<file path="config.mk">
export PLATFORM = ihp-sg13g2
export DESIGN_NAME = dmux8way16_buf
export DESIGN_NICKNAME = d
export VERILOG_FILES = /design/src/rtl/dmux8way16_buf_pkg.sv /design/src/rtl/dmux_slot.sv /design/src/rtl/dmux8way16_buf.sv
export SDC_FILE = /design/constraint.sdc
export NUM_CORES = 1
export LEC_CHECK = 0
export BUFFER_PORTS_ARGS = -buffer_cell sg13g2_buf_4
export CELL_PAD_IN_SITES_DETAIL_PLACEMENT = 0
export CELL_PAD_IN_SITES_GLOBAL_PLACEMENT = 2
export CORE_UTILIZATION = 36
export CTS_CLUSTER_DIAMETER = 120
export DETAILED_ROUTE_END_ITERATION = 8
export GPL_TIMING_DRIVEN = 0
export PLACE_DENSITY = 0.88
export SLEW_MARGIN = 20
export SYNTH_ARGS = -nofsm -noshare
export SYNTH_HDL_FRONTEND = slang
export SYNTH_HIERARCHICAL = 1
export SYNTH_SLANG_ARGS = --single-unit
</file>
<file path="constraint.sdc">
create_clock -name clk -period 2.05 [get_ports clk]
set_input_delay 0.3075 -clock clk [delete_from_list [all_inputs] [get_ports clk]]
set_output_delay 0.3075 -clock clk [all_outputs]
set_load 0.1 [all_outputs]
</file>
<file path="src/rtl/dmux8way16_buf_pkg.sv">
// rtl/dmux8way16_buf_pkg.sv - shared geometry and helpers for the buffered 8-way demux
package dmux8way16_buf_pkg;

  localparam int N_CH   = 8;
  localparam int DATA_W = 16;
  localparam int SEL_W  = 3;

  typedef logic [DATA_W-1:0] word_t;
  typedef logic [N_CH-1:0]   chmask_t;

  // Channels written by an accepted offer: all of them on broadcast, else one-hot sel.
  function automatic chmask_t dest_mask(input logic [SEL_W-1:0] sel, input logic bcast);
    chmask_t m;
    if (bcast) m = '1;
    else       m = chmask_t'(1) << sel;
    return m;
  endfunction

endpackage

</file>
<file path="src/rtl/dmux_slot.sv">
// rtl/dmux_slot.sv - one output channel: data register plus full flag
module dmux_slot
  import dmux8way16_buf_pkg::*;
(
  input  logic  clk,
  input  logic  reset,
  input  logic  load,
  input  word_t in_data,
  input  logic  out_ready,
  output logic  full,
  output logic  space,
  output word_t data
);

  logic  full_q, full_d;
  word_t data_q, data_d;

  always_comb begin
    full_d = full_q;
    data_d = data_q;
    // A load wins over a pop so a same-cycle pop+load keeps the slot full.
    if (load) begin
      data_d = in_data;
      full_d = 1'b1;
    end else if (full_q && out_ready) begin
      full_d = 1'b0;
    end
  end

  always_ff @(posedge clk) begin
    if (reset) begin
      full_q <= 1'b0;
      data_q <= '0;
    end else begin
      full_q <= full_d;
      data_q <= data_d;
    end
  end

  assign full  = full_q;
  assign space = ~full_q | out_ready;
  assign data  = data_q;

endmodule

</file>
<file path="src/rtl/dmux8way16_buf.sv">
// rtl/dmux8way16_buf.sv - buffered 16-bit 1-to-8 demux with broadcast and accept counter
module dmux8way16_buf
  import dmux8way16_buf_pkg::*;
#(
  parameter int CNT_W = 16
) (
  input  logic              clk,
  input  logic              reset,
  input  logic [15:0]       in,
  input  logic [2:0]        sel,
  input  logic              bcast,
  input  logic              in_valid,
  output logic              in_ready,
  output logic [15:0]       out_a,
  output logic [15:0]       out_b,
  output logic [15:0]       out_c,
  output logic [15:0]       out_d,
  output logic [15:0]       out_e,
  output logic [15:0]       out_f,
  output logic [15:0]       out_g,
  output logic [15:0]       out_h,
  output logic [7:0]        out_valid,
  input  logic [7:0]        out_ready,
  output logic [CNT_W-1:0]  xfer_cnt
);

  chmask_t    full, space, load;
  word_t      data [N_CH];
  logic       accept;
  logic [CNT_W-1:0] xfer_cnt_q, xfer_cnt_d;

  genvar gi;
  generate
    for (gi = 0; gi < N_CH; gi++) begin : g_slot
      dmux_slot u_slot (
        .clk       (clk),
        .reset     (reset),
        .load      (load[gi]),
        .in_data   (in),
        .out_ready (out_ready[gi]),
        .full      (full[gi]),
        .space     (space[gi]),
        .data      (data[gi])
      );
    end
  endgenerate

  // Broadcast needs room in every channel; unicast only in the selected one.
  always_comb begin
    in_ready = 1'b0;
    if (!reset) begin
      if (bcast) in_ready = &space;
      else       in_ready = space[sel];
    end
  end

  assign accept = in_valid & in_ready;

  always_comb begin
    load = '0;
    if (accept) load = dest_mask(sel, bcast);
  end

  always_comb begin
    xfer_cnt_d = xfer_cnt_q;
    if (accept) xfer_cnt_d = xfer_cnt_q + CNT_W'(1);
  end

  always_ff @(posedge clk) begin
    if (reset) xfer_cnt_q <= '0;
    else       xfer_cnt_q <= xfer_cnt_d;
  end

  assign xfer_cnt  = xfer_cnt_q;
  assign out_valid = full;
  assign out_a = data[0];
  assign out_b = data[1];
  assign out_c = data[2];
  assign out_d = data[3];
  assign out_e = data[4];
  assign out_f = data[5];
  assign out_g = data[6];
  assign out_h = data[7];

endmodule

</file>
<file path="ihp-sg13g2_excerpts/config.mk">
# From ihp-sg13g2/config.mk (excerpt)
# A value set with ?= is a default, which the design's own settings replace.
export DONT_USE_CELLS += \
sg13g2_lgcp_1 \
sg13g2_sighold \
sg13g2_slgcp_1 \
sg13g2_dfrbp_2
export MIN_ROUTING_LAYER    ?= Metal2
export MAX_ROUTING_LAYER    ?= Metal5
</file>
<file path="ihp-sg13g2_excerpts/tech.lef">
# From ihp-sg13g2/lef/sg13g2_tech.lef (excerpt)
LAYER Metal1
  TYPE ROUTING ;
  DIRECTION HORIZONTAL ;
  PITCH 0.42 ;
  WIDTH 0.16 ;
END Metal1
LAYER Metal2
  TYPE ROUTING ;
  DIRECTION VERTICAL ;
  PITCH 0.48 ;
  WIDTH 0.20 ;
END Metal2
LAYER Metal3
  TYPE ROUTING ;
  DIRECTION HORIZONTAL ;
  PITCH 0.42 ;
  WIDTH 0.20 ;
END Metal3
LAYER Metal4
  TYPE ROUTING ;
  DIRECTION VERTICAL ;
  PITCH 0.48 ;
  WIDTH 0.20 ;
END Metal4
LAYER Metal5
  TYPE ROUTING ;
  DIRECTION HORIZONTAL ;
  PITCH 0.42 ;
  WIDTH 0.20 ;
END Metal5
# From ihp-sg13g2/lef/sg13g2_stdcell.lef (excerpt)
SITE CoreSite
  CLASS CORE ;
  SIZE 0.48 BY 3.78 ;
END CoreSite
</file>
<file path="ihp-sg13g2_excerpts/setRC.tcl">
# From ihp-sg13g2/setRC.tcl (excerpt)
# kohm/um and pF/um, for estimates until the routed wires are extracted.
set_layer_rc -layer Metal2 -resistance 2.53519E-03 -capacitance 1.69121E-04
set_layer_rc -layer Metal3 -resistance 1.54329E-03 -capacitance 1.82832E-04
set_layer_rc -layer Metal4 -resistance 6.31424E-04 -capacitance 1.66454E-04
set_layer_rc -layer Metal5 -resistance 6.84051E-04 -capacitance 8.57431E-05
set_wire_rc -signal -resistance 2.07259E-03 -capacitance 1.73072E-04
set_wire_rc -clock -resistance 2.48603E-03 -capacitance 1.44812E-04
</file>
<file path="ihp-sg13g2_excerpts/cells.lib">
/* An excerpt, not the whole library; the values are those that the flow read. Cells: for some kinds
   of gate, the type with the most total area after synthesis of the first run. It also covers part
   of the worst setup path after synthesis of the first run. Delay tables are given for some arcs of
   that path, cut to the rows and columns near its slews and loads. The other tables are samples,
   cut to their first index points. Everything else is left out. */
/* ihp-sg13g2/lib/sg13g2_stdcell_typ_1p20V_25C.lib */
library (sg13g2_stdcell_typ_1p20V_25C) {
  delay_model : table_lookup;
  capacitive_load_unit (1,pf);
  leakage_power_unit : "1pW";
  time_unit : "1ns";
  voltage_unit : "1V";
  nom_temperature : 25;
  nom_voltage : 1.2;
  operating_conditions (sg13g2_stdcell_typ_1p20V_25C) {
    process : 1;
    temperature : 25;
    voltage : 1.2;
  }
  power_lut_template (POWER_7x7ds1) {
    variable_1 : input_transition_time;
    variable_2 : total_output_net_capacitance;
  }
  lu_table_template (TIMING_DELAY_7x7ds1) {
    variable_1 : input_net_transition;
    variable_2 : total_output_net_capacitance;
  }
  power_lut_template (passive_POWER_7x1ds1) {
    variable_1 : input_transition_time;
  }
  cell (sg13g2_a21oi_2) {
    area : 14.5152;
    cell_leakage_power : 228.946;
    pin (Y) {
      direction : "output";
      function : "!((A1*A2)+B1)";
      timing () {
        related_pin : "A1";
        timing_sense : negative_unate;
        timing_type : combinational;
        cell_rise (TIMING_DELAY_7x7ds1) {
          index_1 ("0.0186, 0.0966");
          index_2 ("0.001, 0.0468, 0.078");
          values ( \
            "0.0426892, 0.17852, 0.269002", \
            "0.0672979, 0.210893, 0.301835" \
          );
        }
      }
    }
    pin (A1) {
      direction : "input";
      capacitance : 0.00581304;
    }
    pin (A2) {
      direction : "input";
      capacitance : 0.00608028;
    }
    pin (B1) {
      direction : "input";
      capacitance : 0.00564011;
    }
  }
  cell (sg13g2_buf_2) {
    area : 9.072;
    pin (X) {
      direction : "output";
      function : "A";
      timing () {
        related_pin : "A";
        timing_sense : positive_unate;
        timing_type : combinational;
        cell_fall (TIMING_DELAY_7x7ds1) {
          index_1 ("0.0186, 0.0966, 0.174");
          index_2 ("0.001, 0.0468");
          values ( \
            "0.0610477, 0.122568", \
            "0.0973287, 0.160149", \
            "0.121182, 0.185907" \
          );
        }
      }
    }
    pin (A) {
      direction : "input";
      capacitance : 0.00261926;
    }
  }
  cell (sg13g2_buf_8) {
    area : 23.5872;
    cell_leakage_power : 692.69;
    pin (X) {
      direction : "output";
      function : "A";
    }
    pin (A) {
      direction : "input";
      capacitance : 0.00856578;
    }
  }
  cell (sg13g2_dfrbpq_1) {
    area : 48.9888;
    cell_leakage_power : 510.516;
    pin (Q) {
      direction : "output";
      function : "IQ";
    }
    pin (CLK) {
      direction : "input";
      capacitance : 0.00276968;
      internal_power () {
        rise_power (passive_POWER_7x1ds1) {
          index_1 ("0.0186, 0.0966");
          values ( \
            "0.0110468, 0.0106605" \
          );
        }
      }
    }
    pin (D) {
      direction : "input";
      capacitance : 0.00141962;
    }
    pin (RESET_B) {
      direction : "input";
      capacitance : 0.00508666;
    }
    ff (IQ,IQN) {
      clear : "RESET_B'";
      clocked_on : "CLK";
      next_state : "D";
    }
  }
  cell (sg13g2_mux2_2) {
    area : 19.9584;
    pin (X) {
      direction : "output";
      function : "(!S*A0)+(S*A1)";
      timing () {
        related_pin : "A0";
        timing_sense : positive_unate;
        timing_type : combinational;
        cell_rise (TIMING_DELAY_7x7ds1) {
          index_1 ("0.0186, 0.0966, 0.174, 0.3294");
          index_2 ("0.001, 0.0468, 0.078");
          values ( \
            "0.0900114, 0.167762, 0.211974", \
            "0.127689, 0.205887, 0.250026", \
            "0.155061, 0.234901, 0.279026", \
            "0.194989, 0.278658, 0.32297" \
          );
        }
      }
    }
    pin (A0) {
      direction : "input";
      capacitance : 0.00277208;
    }
    pin (A1) {
      direction : "input";
      capacitance : 0.00287527;
    }
    pin (S) {
      direction : "input";
      capacitance : 0.00504218;
    }
  }
  cell (sg13g2_nand2b_1) {
    area : 9.072;
    cell_leakage_power : 128.618;
    pin (Y) {
      direction : "output";
      function : "!(!A_N*B)";
      internal_power () {
        related_pin : "B";
        rise_power (POWER_7x7ds1) {
          index_1 ("0.0186, 0.0966");
          index_2 ("0.001, 0.0234, 0.039");
          values ( \
            "0.00203708, 0.00218975, 0.00216363", \
            "0.00189283, 0.00205823, 0.00208232" \
          );
        }
      }
    }
    pin (A_N) {
      direction : "input";
      capacitance : 0.00224218;
    }
    pin (B) {
      direction : "input";
      capacitance : 0.00302537;
    }
  }
  cell (sg13g2_nand3_1) {
    area : 9.072;
    pin (Y) {
      direction : "output";
      function : "!(A*B*C)";
      timing () {
        related_pin : "B";
        timing_sense : negative_unate;
        timing_type : combinational;
        cell_fall (TIMING_DELAY_7x7ds1) {
          index_1 ("0.0186, 0.0966, 0.174");
          index_2 ("0.001, 0.0234");
          values ( \
            "0.0533148, 0.188643", \
            "0.0793009, 0.223065", \
            "0.0964369, 0.254611" \
          );
        }
      }
    }
    pin (A) {
      direction : "input";
      capacitance : 0.00287977;
    }
    pin (B) {
      direction : "input";
      capacitance : 0.00300949;
    }
    pin (C) {
      direction : "input";
      capacitance : 0.00297917;
    }
  }
  cell (sg13g2_nor2b_1) {
    area : 9.072;
    pin (Y) {
      direction : "output";
      function : "!(A+!B_N)";
      timing () {
        related_pin : "A";
        timing_sense : negative_unate;
        timing_type : combinational;
        cell_fall (TIMING_DELAY_7x7ds1) {
          index_1 ("0.0186, 0.0966");
          index_2 ("0.001, 0.0234, 0.039");
          values ( \
            "0.0218649, 0.0737125, 0.108211", \
            "0.0430792, 0.119788, 0.157283" \
          );
        }
      }
    }
    pin (A) {
      direction : "input";
      capacitance : 0.00292348;
    }
    pin (B_N) {
      direction : "input";
      capacitance : 0.00226593;
    }
  }
}
</file>
Cells and area after synthesis of the first run, for the excerpt's cell types
{"lib_cell": "dfrbpq_1", "count": 152, "total_area_um2": 7446.3}
{"lib_cell": "nand2b_1", "count": 137, "total_area_um2": 1242.9}
{"lib_cell": "a21oi_2", "count": 72, "total_area_um2": 1045.1}
{"lib_cell": "buf_8", "count": 24, "total_area_um2": 566.1}
{"lib_cell": "nand3_1", "count": 8, "total_area_um2": 72.6}
{"lib_cell": "nor2b_1", "count": 8, "total_area_um2": 72.6}
{"lib_cell": "mux2_2", "count": 3, "total_area_um2": 59.9}
{"lib_cell": "buf_2", "count": 1, "total_area_um2": 9.1}
{"lib_cell": "other types (24)", "count": 329, "total_area_um2": 2913.9}
{"lib_cell": "total", "count": 734, "total_area_um2": 13428.4}

Worst setup path after synthesis of the first run, arc by arc
OpenSTA, ideal clock, no wires.
{"block": "synth_path_start", "kind": "register to register", "launch_clk_at_ns": 0.0000}
{"lib_cell": "dfrbpq_1", "arc": "CLK to Q", "edge_in_out": "rise to fall", "in_slew_ns": 0.0000, "fanout": 2, "load_cap_pF": 0.1029, "arc_delay_ns": 0.3762}
{"lib_cell": "nand2b_1", "arc": "B to Y", "edge_in_out": "fall to rise", "in_slew_ns": 0.3160, "fanout": 3, "load_cap_pF": 0.0090, "arc_delay_ns": 0.1313}
{"lib_cell": "mux2_2", "arc": "A0 to X", "edge_in_out": "rise to rise", "in_slew_ns": 0.1040, "fanout": 1, "load_cap_pF": 0.0030, "arc_delay_ns": 0.1337}
{"lib_cell": "nor2b_1", "arc": "A to Y", "edge_in_out": "rise to fall", "in_slew_ns": 0.0322, "fanout": 1, "load_cap_pF": 0.0057, "arc_delay_ns": 0.0375}
{"lib_cell": "nor4_2", "arc": "B to Y", "edge_in_out": "fall to rise", "in_slew_ns": 0.0324, "fanout": 5, "load_cap_pF": 0.0158, "arc_delay_ns": 0.2000}
{"lib_cell": "or2_2", "arc": "A to X", "edge_in_out": "rise to rise", "in_slew_ns": 0.1931, "fanout": 5, "load_cap_pF": 0.0150, "arc_delay_ns": 0.1645}
{"lib_cell": "nand3_1", "arc": "B to Y", "edge_in_out": "rise to fall", "in_slew_ns": 0.0518, "fanout": 1, "load_cap_pF": 0.0026, "arc_delay_ns": 0.0741}
{"lib_cell": "buf_2", "arc": "A to X", "edge_in_out": "fall to fall", "in_slew_ns": 0.0559, "fanout": 8, "load_cap_pF": 0.0238, "arc_delay_ns": 0.1093}
{"lib_cell": "a21oi_1", "arc": "B1 to Y", "edge_in_out": "fall to rise", "in_slew_ns": 0.0496, "fanout": 6, "load_cap_pF": 0.0281, "arc_delay_ns": 0.2192}
{"lib_cell": "buf_4", "arc": "A to X", "edge_in_out": "rise to rise", "in_slew_ns": 0.2560, "fanout": 10, "load_cap_pF": 0.0293, "arc_delay_ns": 0.1903}
{"lib_cell": "nand2_1", "arc": "A to Y", "edge_in_out": "rise to fall", "in_slew_ns": 0.0556, "fanout": 1, "load_cap_pF": 0.0059, "arc_delay_ns": 0.0633}
{"lib_cell": "a21oi_2", "arc": "A1 to Y", "edge_in_out": "fall to rise", "in_slew_ns": 0.0516, "fanout": 1, "load_cap_pF": 0.0014, "arc_delay_ns": 0.0544}
{"block": "synth_capture", "arrival_time_ns": 1.7539, "t_required_ns": 1.9282, "slack_ns": 0.1742}

==> results.sh, run 1 <==
export IMPL_synthesis_area_sq_um=13400
export IMPL_slew_headroom_pct=87.5
export IMPL_wl_metal3_microns=16700
export IMPL_core_area_sq_um=36400
export IMPL_track_usage_pct=8.76
export IMPL_grt_pass1_vias=6505
export IMPL_critPathBufInv=2
export IMPL_viasPerCell=5.14
export IMPL_fanout_violations=1
export IMPL_fillCellCount=2066
export IMPL_instances_no_fill=1176
export IMPL_min_period_over_period_pct=94.6
export IMPL_hold_slack_ns=0.162
export IMPL_cts_sinks=152
export IMPL_die_area_sq_um=52000
export IMPL_status="finished with violations"
export IMPL_area_growth_pct=43.2
export IMPL_wire_per_inst_microns=28.8
export IMPL_drt_total_wl_microns=33900
export IMPL_vias=6039
export IMPL_hold_path_class="input port to register"
export IMPL_p_leak_nw=1210
export IMPL_violations="fanout limit"
export IMPL_slowest_stage="nor4_2"
export IMPL_grt_max_degree=17
export IMPL_remaining_drc_errors=0
export IMPL_synthDominantCellAreaShare_pct=55.5
export IMPL_setup_viol=0
export IMPL_dr_wl_metal4_microns=159
export IMPL_synth_distinct_cells=32
export IMPL_clock_fmax_mhz=516
export IMPL_die_height_microns=228
export IMPL_globalplace_congestion=0.534
export IMPL_antenna_found_initial=0
export IMPL_grt_pass1_wl_microns=50100
export IMPL_cp_max_fo=5
export IMPL_place_hpwl_microns=25600
export IMPL_clockBufferDepth=3
export IMPL_synth_ff_type="dfrbpq_1"
export IMPL_io_pins=184
export IMPL_tightest_slew_ns=0.314
export IMPL_path_clk_slew_ns=0.03
export IMPL_wl_metal2_microns=17000
export IMPL_drt_iter0_drc=188
export IMPL_num_antenna_cells=0
export IMPL_fin_crit_ns=1.94
export IMPL_regArea_sq_um=7450
export IMPL_fp_dieW_microns=228
export IMPL_drive_gt1_share_pct=32.1
export IMPL_worstPathRequired_ns=1.74
export IMPL_root_buffer="buf_8"
export IMPL_htreeDepth=5
export IMPL_finalPower_mw=8.41
export IMPL_seq_area_frac_synth_pct=55.5
export IMPL_dp_cells=1098
export IMPL_maxCapViolations=0
export IMPL_cp_arrival_ns=1.63
export IMPL_clock_latency_ns=0.37
export IMPL_nets=1201
export IMPL_cp_slowest_stage_delay_ns=0.22
export IMPL_nWellTaps=0
export IMPL_cp_top_family="simple AND/OR/NAND/NOR gates"
export IMPL_rows=50
export IMPL_hold_buffers=0
export IMPL_slew_viol_final=0
export IMPL_grt_overflow=0
export IMPL_cts_buffers=49
export IMPL_hold_viol_final=0
export IMPL_vdd_drop_max_mv=9.79
export IMPL_end_kind="output pin"
export IMPL_synth_area_leader_cell="dfrbpq_1"
export IMPL_fin_skew_ns=0.00547
export IMPL_synth_seq_cells=152
export IMPL_syn_avg_cell_area_sq_um=18.3
export IMPL_cts_tree="built"
export IMPL_synth_warnings=11
export IMPL_utilization_pct=52.9
export IMPL_synth_cells=734
export IMPL_synthTopCellsByArea="dfrbpq_1 55%, nand2b_1 9.3%, a21oi_2 7.8%"
export IMPL_initial_utilization_pct=36.9
export IMPL_cp_start_kind="register"
export IMPL_postRouteAntennaNets=0
export IMPL_p_per_area_nw_per_um2=437
export IMPL_first_pass_iters=4
export IMPL_critical_path_class="register to output pin"
export IMPL_multi_input_area_sq_um=4970
export IMPL_numPortBuffers=183
export IMPL_crit_path_cell_trace="nand2b_1 -> mux2_2 -> nor2b_1 -> nor4_2 -> or2_2 -> buf_2 -> and2_1 -> buf_4"
## placed cells by master (no fill, tap or decap), drive strengths merged
cell and count:
buf 337, nand3 8, nor2 13, nor3 3
tiehi 152, nand4 7, a21oi 153, mux2 5
or2 1, and4 3, nor2b 8, nand3b 2
xnor2 2, and2 4, nand2b 137, or4 2
nand2 137, inv 24, o21ai 16, nor4 2
dfrbpq 152, and3 1, or3 7
## layer usage
layer | vias to the layer above | part of all wire, % | global-route usage [%]
Metal2 | 2711 | 50 | 19.8
Metal3 | 41 | 49 | 15.5
Metal1 | 3279 | - | -
Metal5 | - | 0.059 | 0
Metal4 | 8 | 0.47 | 0
## stage by stage
stage          area, sq um  setup WS [ns]  TNS (ns)
5_1_grt              19200        -0.0135    -0.123
3_5_place_dp         17400         -0.495    -48.86
3_3_place_gp         17100         -0.203    -13.57
6_report             19200          0.111         0
4_1_cts              19100         -0.146     -4.50
2_1_floorplan        14500          0.174         0
## repair_timing
action,CTS,global route
setup buffers,8,13
pin swaps,2,5
resized for setup,5,6
endpoints found under the setup margin,115,111
## Yosys cell counts (all sizes together) (4+ instances only)
master / n
a21oi: 153
dfrbpq: 152
nand2: 137
nand2b: 137
buf: 46
inv: 16
o21ai: 16
nor2: 13
tiehi: 9
nand3: 8
nor2b: 8
nand4: 7
or3: 7
mux2: 5
and2: 4
## logic make-up after synthesis
family,share of synthesized area (%)
xor+xnor,0.216
simple gates,21.5
flops,55.5
other cells,0.486
compound gates,14.3
mux,0.716
buf+inv,7.32
## power breakdown
part	internal (mW)	total, mW	switching, mW
Clock	2.32	3.38	1.05
Combinational	0.289	0.863	0.574
Sequential	4.13	4.17	0.0363
Total	6.75	8.41	1.66
## worst register-to-register path, stage by stage (launching register included)
cell      delay (ns)
dfrbpq_1        0.19
nand2b_1        0.14
mux2_2          0.15
nor2b_1         0.04
nor4_2          0.22
or2_2           0.16
nand3_1         0.09
buf_2           0.16
nor2_2          0.13
buf_2           0.12
buf_8           0.07
buf_1           0.14
nand2b_1        0.12
a21oi_2         0.06
## final timing paths
path                                    startpoint                                      to  slack [ns]  cells after the start
max reg2reg     g_slot[1].u_slot/full$_SDFFE_PP0P_   g_slot[2].u_slot/data[8]$_SDFFE_PP0P_        0.12                     13
max             g_slot[1].u_slot/full$_SDFFE_PP0P_                                in_ready        0.11                      8
min reg2reg  g_slot[0].u_slot/data[0]$_SDFFE_PP0P_   g_slot[0].u_slot/data[0]$_SDFFE_PP0P_        0.30                      2
min                                         in[11]  g_slot[3].u_slot/data[11]$_SDFFE_PP0P_        0.16                      3
## registers in the layout, summed over array words and instances (netlist names)
| name | flops |
|---|---|
| g_slot.u_slot/full | 8 |
| g_slot.u_slot/data | 128 |
| xfer_cnt | 16 |
## area by class of cell
type / count / area share (%)
Inverter: 16 / 0.453
Buffer: 46 / 4.66
Clock inverter: 8 / 0.226
Multi-Input combinational cell: 511 / 25.9
Sequential cell: 152 / 38.7
Tie cell: 152 / 5.74
Clock buffer: 49 / 7.82
Timing Repair Buffer: 242 / 16.5
Note: power is estimated with default switching activity, not from simulation.
==> inputs of run 2 (changes only) <==
- RECOVER_POWER: not set -> 25
==> run 2 against run 1 <==
  * The run still ends with fanout limit unresolved
  * Global-route usage unchanged
  * Sequential share of layout area rose by 1.1 points
  * Critical path depth is the same
  * Combinational power shrank 3.5%
  * Largest cell class unchanged
  * Largest power group unchanged
==> results.sh, run 2 (synthesis gave the netlist of run 1 again) <==
export IMPL_status="finished with violations"
export IMPL_violations="fanout limit"
export IMPL_cts_buffers=49
export IMPL_globalplace_congestion=0.534
export IMPL_initial_utilization_pct=36.9
export IMPL_cp_start_kind="register"
export IMPL_core_area_sq_um=36400
export IMPL_viasPerCell=5.13
export IMPL_largest_reg_flops=128
export IMPL_post_dp_cell_area_sq_um=17400
export IMPL_numPortBuffers=183
export IMPL_fin_skew_ns=0.00537
export IMPL_cts_sinks=152
export IMPL_first_pass_iters=4
export IMPL_cp_arrival_ns=1.63
export IMPL_fillCellCount=2111
export IMPL_cp_max_fo=5
export IMPL_place_hpwl_microns=25600
export IMPL_vdd_drop_max_mv=9.79
export IMPL_combPwrFrac_pct=9.9
export IMPL_grt_overflow=0
export IMPL_vias=6037
export IMPL_grt_pass1_vias=6505
export IMPL_switching_share_pct=19.9
export IMPL_num_antenna_cells=0
export IMPL_fin_area_sq_um=18700
export IMPL_hold_path_class="input port to register"
export IMPL_rows=50
export IMPL_min_period_over_period_pct=94.7
export IMPL_switching_power_mw=1.66
export IMPL_tightest_slew_ns=0.462
export IMPL_nets=1201
export IMPL_die_area_sq_um=52000
export IMPL_r2r_setup_slack_ns=0.11
export IMPL_hold_depth=3
export IMPL_p_int_mw=6.71
export IMPL_utilization_pct=51.4
export IMPL_grt_max_degree=17
export IMPL_fp_dieW_microns=228
export IMPL_clock_fmax_mhz=515
export IMPL_hold_buffers=0
export IMPL_drive_gt1_share_pct=25.8
export IMPL_cts_tree="built"
export IMPL_postRouteAntennaNets=0
export IMPL_setup_viol=0
export IMPL_rr_worst_depth=13
export IMPL_hold_slack_ns=0.161
export IMPL_seq_power_share_pct=49.7
export IMPL_critical_path_class="register to output pin"
export IMPL_die_height_microns=228
export IMPL_nWellTaps=0
export IMPL_antenna_found_initial=0
export IMPL_remaining_drc_errors=0
export IMPL_grt_pass1_wl_microns=50100
export IMPL_clockBufferDepth=3
export IMPL_maxCapViolations=0
export IMPL_root_buffer="buf_8"
export IMPL_slew_headroom_pct=81.6
export IMPL_p_per_area_nw_per_um2=448
export IMPL_path_clk_slew_ns=0.03
export IMPL_final_cell_mix="152 x dfrbpq_1, 152 x tiehi, 137 x nand2b_1"
export IMPL_drt_iter0_drc=182
export IMPL_hold_viol_final=0
export IMPL_clock_latency_ns=0.37
export IMPL_worstPathRequired_ns=1.74
export IMPL_track_usage_pct=8.76
export IMPL_end_kind="output pin"
export IMPL_drt_total_wl_microns=34000
export IMPL_slew_viol_final=0
export IMPL_fanout_violations=1
export IMPL_fin_crit_ns=1.94
export IMPL_io_pins=184
export IMPL_p_clk_share_pct=40.3
export IMPL_htreeDepth=5
export IMPL_wire_per_inst_microns=28.9
export IMPL_area_growth_pct=39.2
export IMPL_p_leak_nw=1230
==> run 2: cell count changes in the layout (fill, tap and decap cells not counted) <==
cell and change:
buf_1 +74, buf_4 -74
==> run 2: path summary, 6_finish.rpt <==
kind	start	end
min reg2reg	g_slot[0].u_slot/data[0]$_SDFFE_PP0P_	g_slot[0].u_slot/data[0]$_SDFFE_PP0P_
max	g_slot[1].u_slot/full$_SDFFE_PP0P_	in_ready
min	in[11]	g_slot[3].u_slot/data[11]$_SDFFE_PP0P_
max reg2reg	g_slot[1].u_slot/full$_SDFFE_PP0P_	g_slot[2].u_slot/data[8]$_SDFFE_PP0P_
==> run 2: final cells by class <==
| cell class | instances | area, sq um | area share, % |
|---|---|---|---|
| tie cells | 152 | 1100 | 5.90 |
| multi-input cells | 511 | 4970 | 26.6 |
| inverters | 16 | 87.1 | 0.466 |
| clock buffers | 49 | 1500 | 8.05 |
| plain buffers | 46 | 896 | 4.79 |
| clock inverters | 8 | 43.5 | 0.233 |
| flip-flops and latches | 152 | 7450 | 39.8 |
| repair buffers | 242 | 2640 | 14.1 |
==> run 2: routing by layer <==
layer | track usage, % | part of all wire [%] | up-vias | wire length (microns)
Metal1 | - | - | 3272 | -
Metal2 | 19.8 | 50 | 2737 | 17000
Metal3 | 15.5 | 49 | 28 | 16800
Metal4 | 0 | 0.42 | 0 | 144
Metal5 | 0 | 0 | - | 0
==> run 2: power groups by stage <==
stage	registers, mW	logic, mW	clock network, mW
finish	4.17	0.833	3.38
floorplan	4.49	0.282	0
CTS	4.17	0.861	3.42
detailed placement	4.20	0.848	0
global route	4.17	0.887	3.56
global placement	4.20	0.831	0
==> run 2: critical path, cell delays in order (launching register included) <==
cell and delay [ns]:
dfrbpq_1 0.19, nand2b_1 0.14, mux2_2 0.15, nor2b_1 0.04, nor4_2 0.22, or2_2 0.15, buf_2 0.09, and2_1 0.10
buf_4 0.17
==> run 2: stage by stage <==
stage	TNS (ns)	power, mW	std cells	setup slack, ns
2_1_floorplan	0	4.77	877	0.174
3_5_place_dp	-48.86	5.05	1098	-0.495
4_1_cts	-4.50	8.45	1163	-0.146
5_1_grt	-0.123	8.62	1176	-0.0135
3_3_place_gp	-13.57	5.03	1060	-0.203
6_report	0	8.38	1176	0.109
==> run 2: timing repair <==
item                       in CTS  in global routing
pin swaps                       2                  5
setup buffers                   8                 13
setup endpoints to repair     115                111
gates resized for setup         5                  6
==> inputs of run 3 (changes only) <==
- CELL_PAD_IN_SITES_DETAIL_PLACEMENT: 0 -> not set
- CELL_PAD_IN_SITES_GLOBAL_PLACEMENT: 2 -> not set
- CORE_UTILIZATION: 36 -> 45
- PLACE_DENSITY: 0.88 -> 0.76
==> run 3 against run 2 <==
  * The run still ends with fanout limit unresolved
  * Final cell count decreased by 0.43%
  * Clock power shrank 1%
  * Final area shrank 0.28%
  * Sequential power barely moved
  * Critical path type unchanged
  * Largest cell class unchanged
==> results.sh, run 3 (synthesis gave the netlist of run 1 again) <==
export IMPL_vias=6130
export IMPL_status="finished with violations"
export IMPL_nets=1196
export IMPL_cts_tree="built"
export IMPL_clockBufferDepth=3
export IMPL_die_area_sq_um=43200
export IMPL_r2r_end="g_slot[1].u_slot/data[0]$_SDFFE_PP0P_"
export IMPL_min_period_over_period_pct=93.1
export IMPL_drt_total_wl_microns=32800
export IMPL_cts_buffers=49
export IMPL_grt_overflow=0
export IMPL_slowest_stage="nor4_2"
export IMPL_place_hpwl_microns=24700
export IMPL_utilization_pct=63.6
export IMPL_htreeDepth=5
export IMPL_wl_metal2_microns=16800
export IMPL_slew_viol_final=0
export IMPL_fillCellCount=1501
export IMPL_hold_path_class="input port to register"
export IMPL_nWellTaps=0
export IMPL_rows=45
export IMPL_grt_max_degree=17
export IMPL_p_leak_nw=805
export IMPL_critPathBufInv=2
export IMPL_clock_latency_ns=0.37
export IMPL_min_delay_start="in[11]"
export IMPL_path_clk_slew_ns=0.03
export IMPL_clock_fmax_mhz=524
export IMPL_num_antenna_cells=0
export IMPL_area_growth_pct=38.8
export IMPL_globalplace_congestion=0.541
export IMPL_path_depth=8
export IMPL_tightest_slew_ns=0.476
export IMPL_first_pass_iters=4
export IMPL_initial_utilization_pct=45.8
export IMPL_largest_reg_flops=128
export IMPL_end_kind="output pin"
export IMPL_remaining_drc_errors=0
export IMPL_fp_dieW_microns=208
export IMPL_critical_path_class="register to output pin"
export IMPL_postRouteAntennaNets=0
export IMPL_r2r_setup_slack_ns=0.14
export IMPL_cp_slowest_stage_delay_ns=0.23
export IMPL_worstPathRequired_ns=1.74
export IMPL_wire_per_inst_microns=28.0
export IMPL_dr_wl_metal4_microns=735
export IMPL_wl_metal3_microns=15200
export IMPL_p_per_area_nw_per_um2=447
export IMPL_drive_gt1_share_pct=25.6
export IMPL_dp_cells=1098
export IMPL_cp_startpoint="g_slot[1].u_slot/full$_SDFFE_PP0P_"
export IMPL_cp_endpoint="in_ready"
export IMPL_final_setup_tns_ns=0
export IMPL_core_area_sq_um=29300
export IMPL_fin_skew_ns=0.00574
export IMPL_vdd_drop_max_mv=18.4
export IMPL_fin_crit_ns=1.91
export IMPL_root_buffer="buf_8"
export IMPL_cp_start_kind="register"
export IMPL_drt_iter0_drc=271
export IMPL_cts_sinks=152
export IMPL_setup_viol=0
export IMPL_numPortBuffers=183
export IMPL_final_cell_mix="152 x dfrbpq_1, 152 x tiehi, 137 x nand2b_1"
export IMPL_die_height_microns=208
export IMPL_grt_pass1_vias=6349
export IMPL_crit_path_cell_trace="nand2b_1 -> mux2_2 -> nor2b_1 -> nor4_2 -> or2_2 -> buf_1 -> and2_1 -> buf_4"
export IMPL_cp_top_family="simple AND/OR/NAND/NOR gates"
export IMPL_viasPerCell=5.23
export IMPL_antenna_found_initial=0
export IMPL_track_usage_pct=10.1
export IMPL_violations="fanout limit"
export IMPL_rr_worst_depth=12
export IMPL_instances_no_fill=1171
export IMPL_hold_buffers=0
export IMPL_maxCapViolations=0
export IMPL_grt_pass1_wl_microns=48000
export IMPL_fanout_violations=1
export IMPL_slew_headroom_pct=81.0
export IMPL_cp_arrival_ns=1.60
export IMPL_r2r_start="g_slot[1].u_slot/full$_SDFFE_PP0P_"
export IMPL_hold_viol_final=0
export IMPL_cp_max_fo=5
export IMPL_io_pins=184
[run 3: cell count changes in the layout (fill, tap and decap cells not counted)]
cell   previous run  this run
buf_1           124       122
buf_4           127       125
buf_2             7         6
[run 3: per-layer routing]
metal   global-route usage, %  vias up  part of all wire (%)
Metal1                      -     3262                     -
Metal2                   24.4     2768                    51
Metal3                   16.8      100                    47
Metal4                 0.0103        0                   2.2
Metal5                      0        -                     0
[run 3: report_power, final]
group          switching (mW)  internal [mW]
Combinational           0.575          0.256
Sequential             0.0335           4.13
Clock                    1.02           2.32
Total                    1.62           6.71
[run 3: final cells by class]
cell class | instances | area [sq um] | area share, %
repair buffers | 237 | 2590 | 13.9
multi-input cells | 511 | 4970 | 26.7
flip-flops and latches | 152 | 7450 | 39.9
plain buffers | 46 | 896 | 4.81
clock inverters | 8 | 43.5 | 0.234
clock buffers | 49 | 1500 | 8.07
tie cells | 152 | 1100 | 5.92
inverters | 16 | 87.1 | 0.467
[run 3: timing repair]
action / in CTS / in global routing
pin swaps: 0 / 7
endpoints found under the setup margin: 110 / 117
setup buffers: 0 / 16
gates resized for setup: 6 / 7
[run 3: worst register-to-register path, stage by stage, from the launching register on]
cell and delay, ns:
dfrbpq_1 0.19, nand2b_1 0.11, mux2_2 0.14, nor2b_1 0.04, nor4_2 0.23, or2_2 0.16, nand3_1 0.09, buf_2 0.16
nor2_2 0.17, buf_8 0.12, buf_1 0.15, nand2b_1 0.12, a21oi_1 0.08
[run 3: worst min-delay path by stage]
stage | to | slack, ns | cells past startpoint
floorplan | g_slot[0].u_slot/data[11]$_SDFFE_PP0P_ | 0.41 | 2
global placement | g_slot[7].u_slot/data[1]$_SDFFE_PP0P_ | 0.29 | 2
detailed placement | g_slot[2].u_slot/data[1]$_SDFFE_PP0P_ | 0.30 | 2
CTS | g_slot[6].u_slot/data[11]$_SDFFE_PP0P_ | 0.14 | 3
global route | g_slot[6].u_slot/data[11]$_SDFFE_PP0P_ | 0.14 | 3
finish | g_slot[6].u_slot/data[11]$_SDFFE_PP0P_ | 0.16 | 3
[run 3: per-stage QoR]
step / instance area (sq um) / worst slack, ns / power, mW / hold WS, ns
2_1_floorplan: 14500 / 0.174 / 4.77 / 0.410
4_1_cts: 19000 / -0.0801 / 8.39 / 0.142
6_report: 18600 / 0.141 / 8.34 / 0.161
3_5_place_dp: 17400 / -0.439 / 5.04 / 0.295
5_1_grt: 18600 / -0.000455 / 8.57 / 0.141
3_3_place_gp: 17100 / -0.185 / 5.02 / 0.291
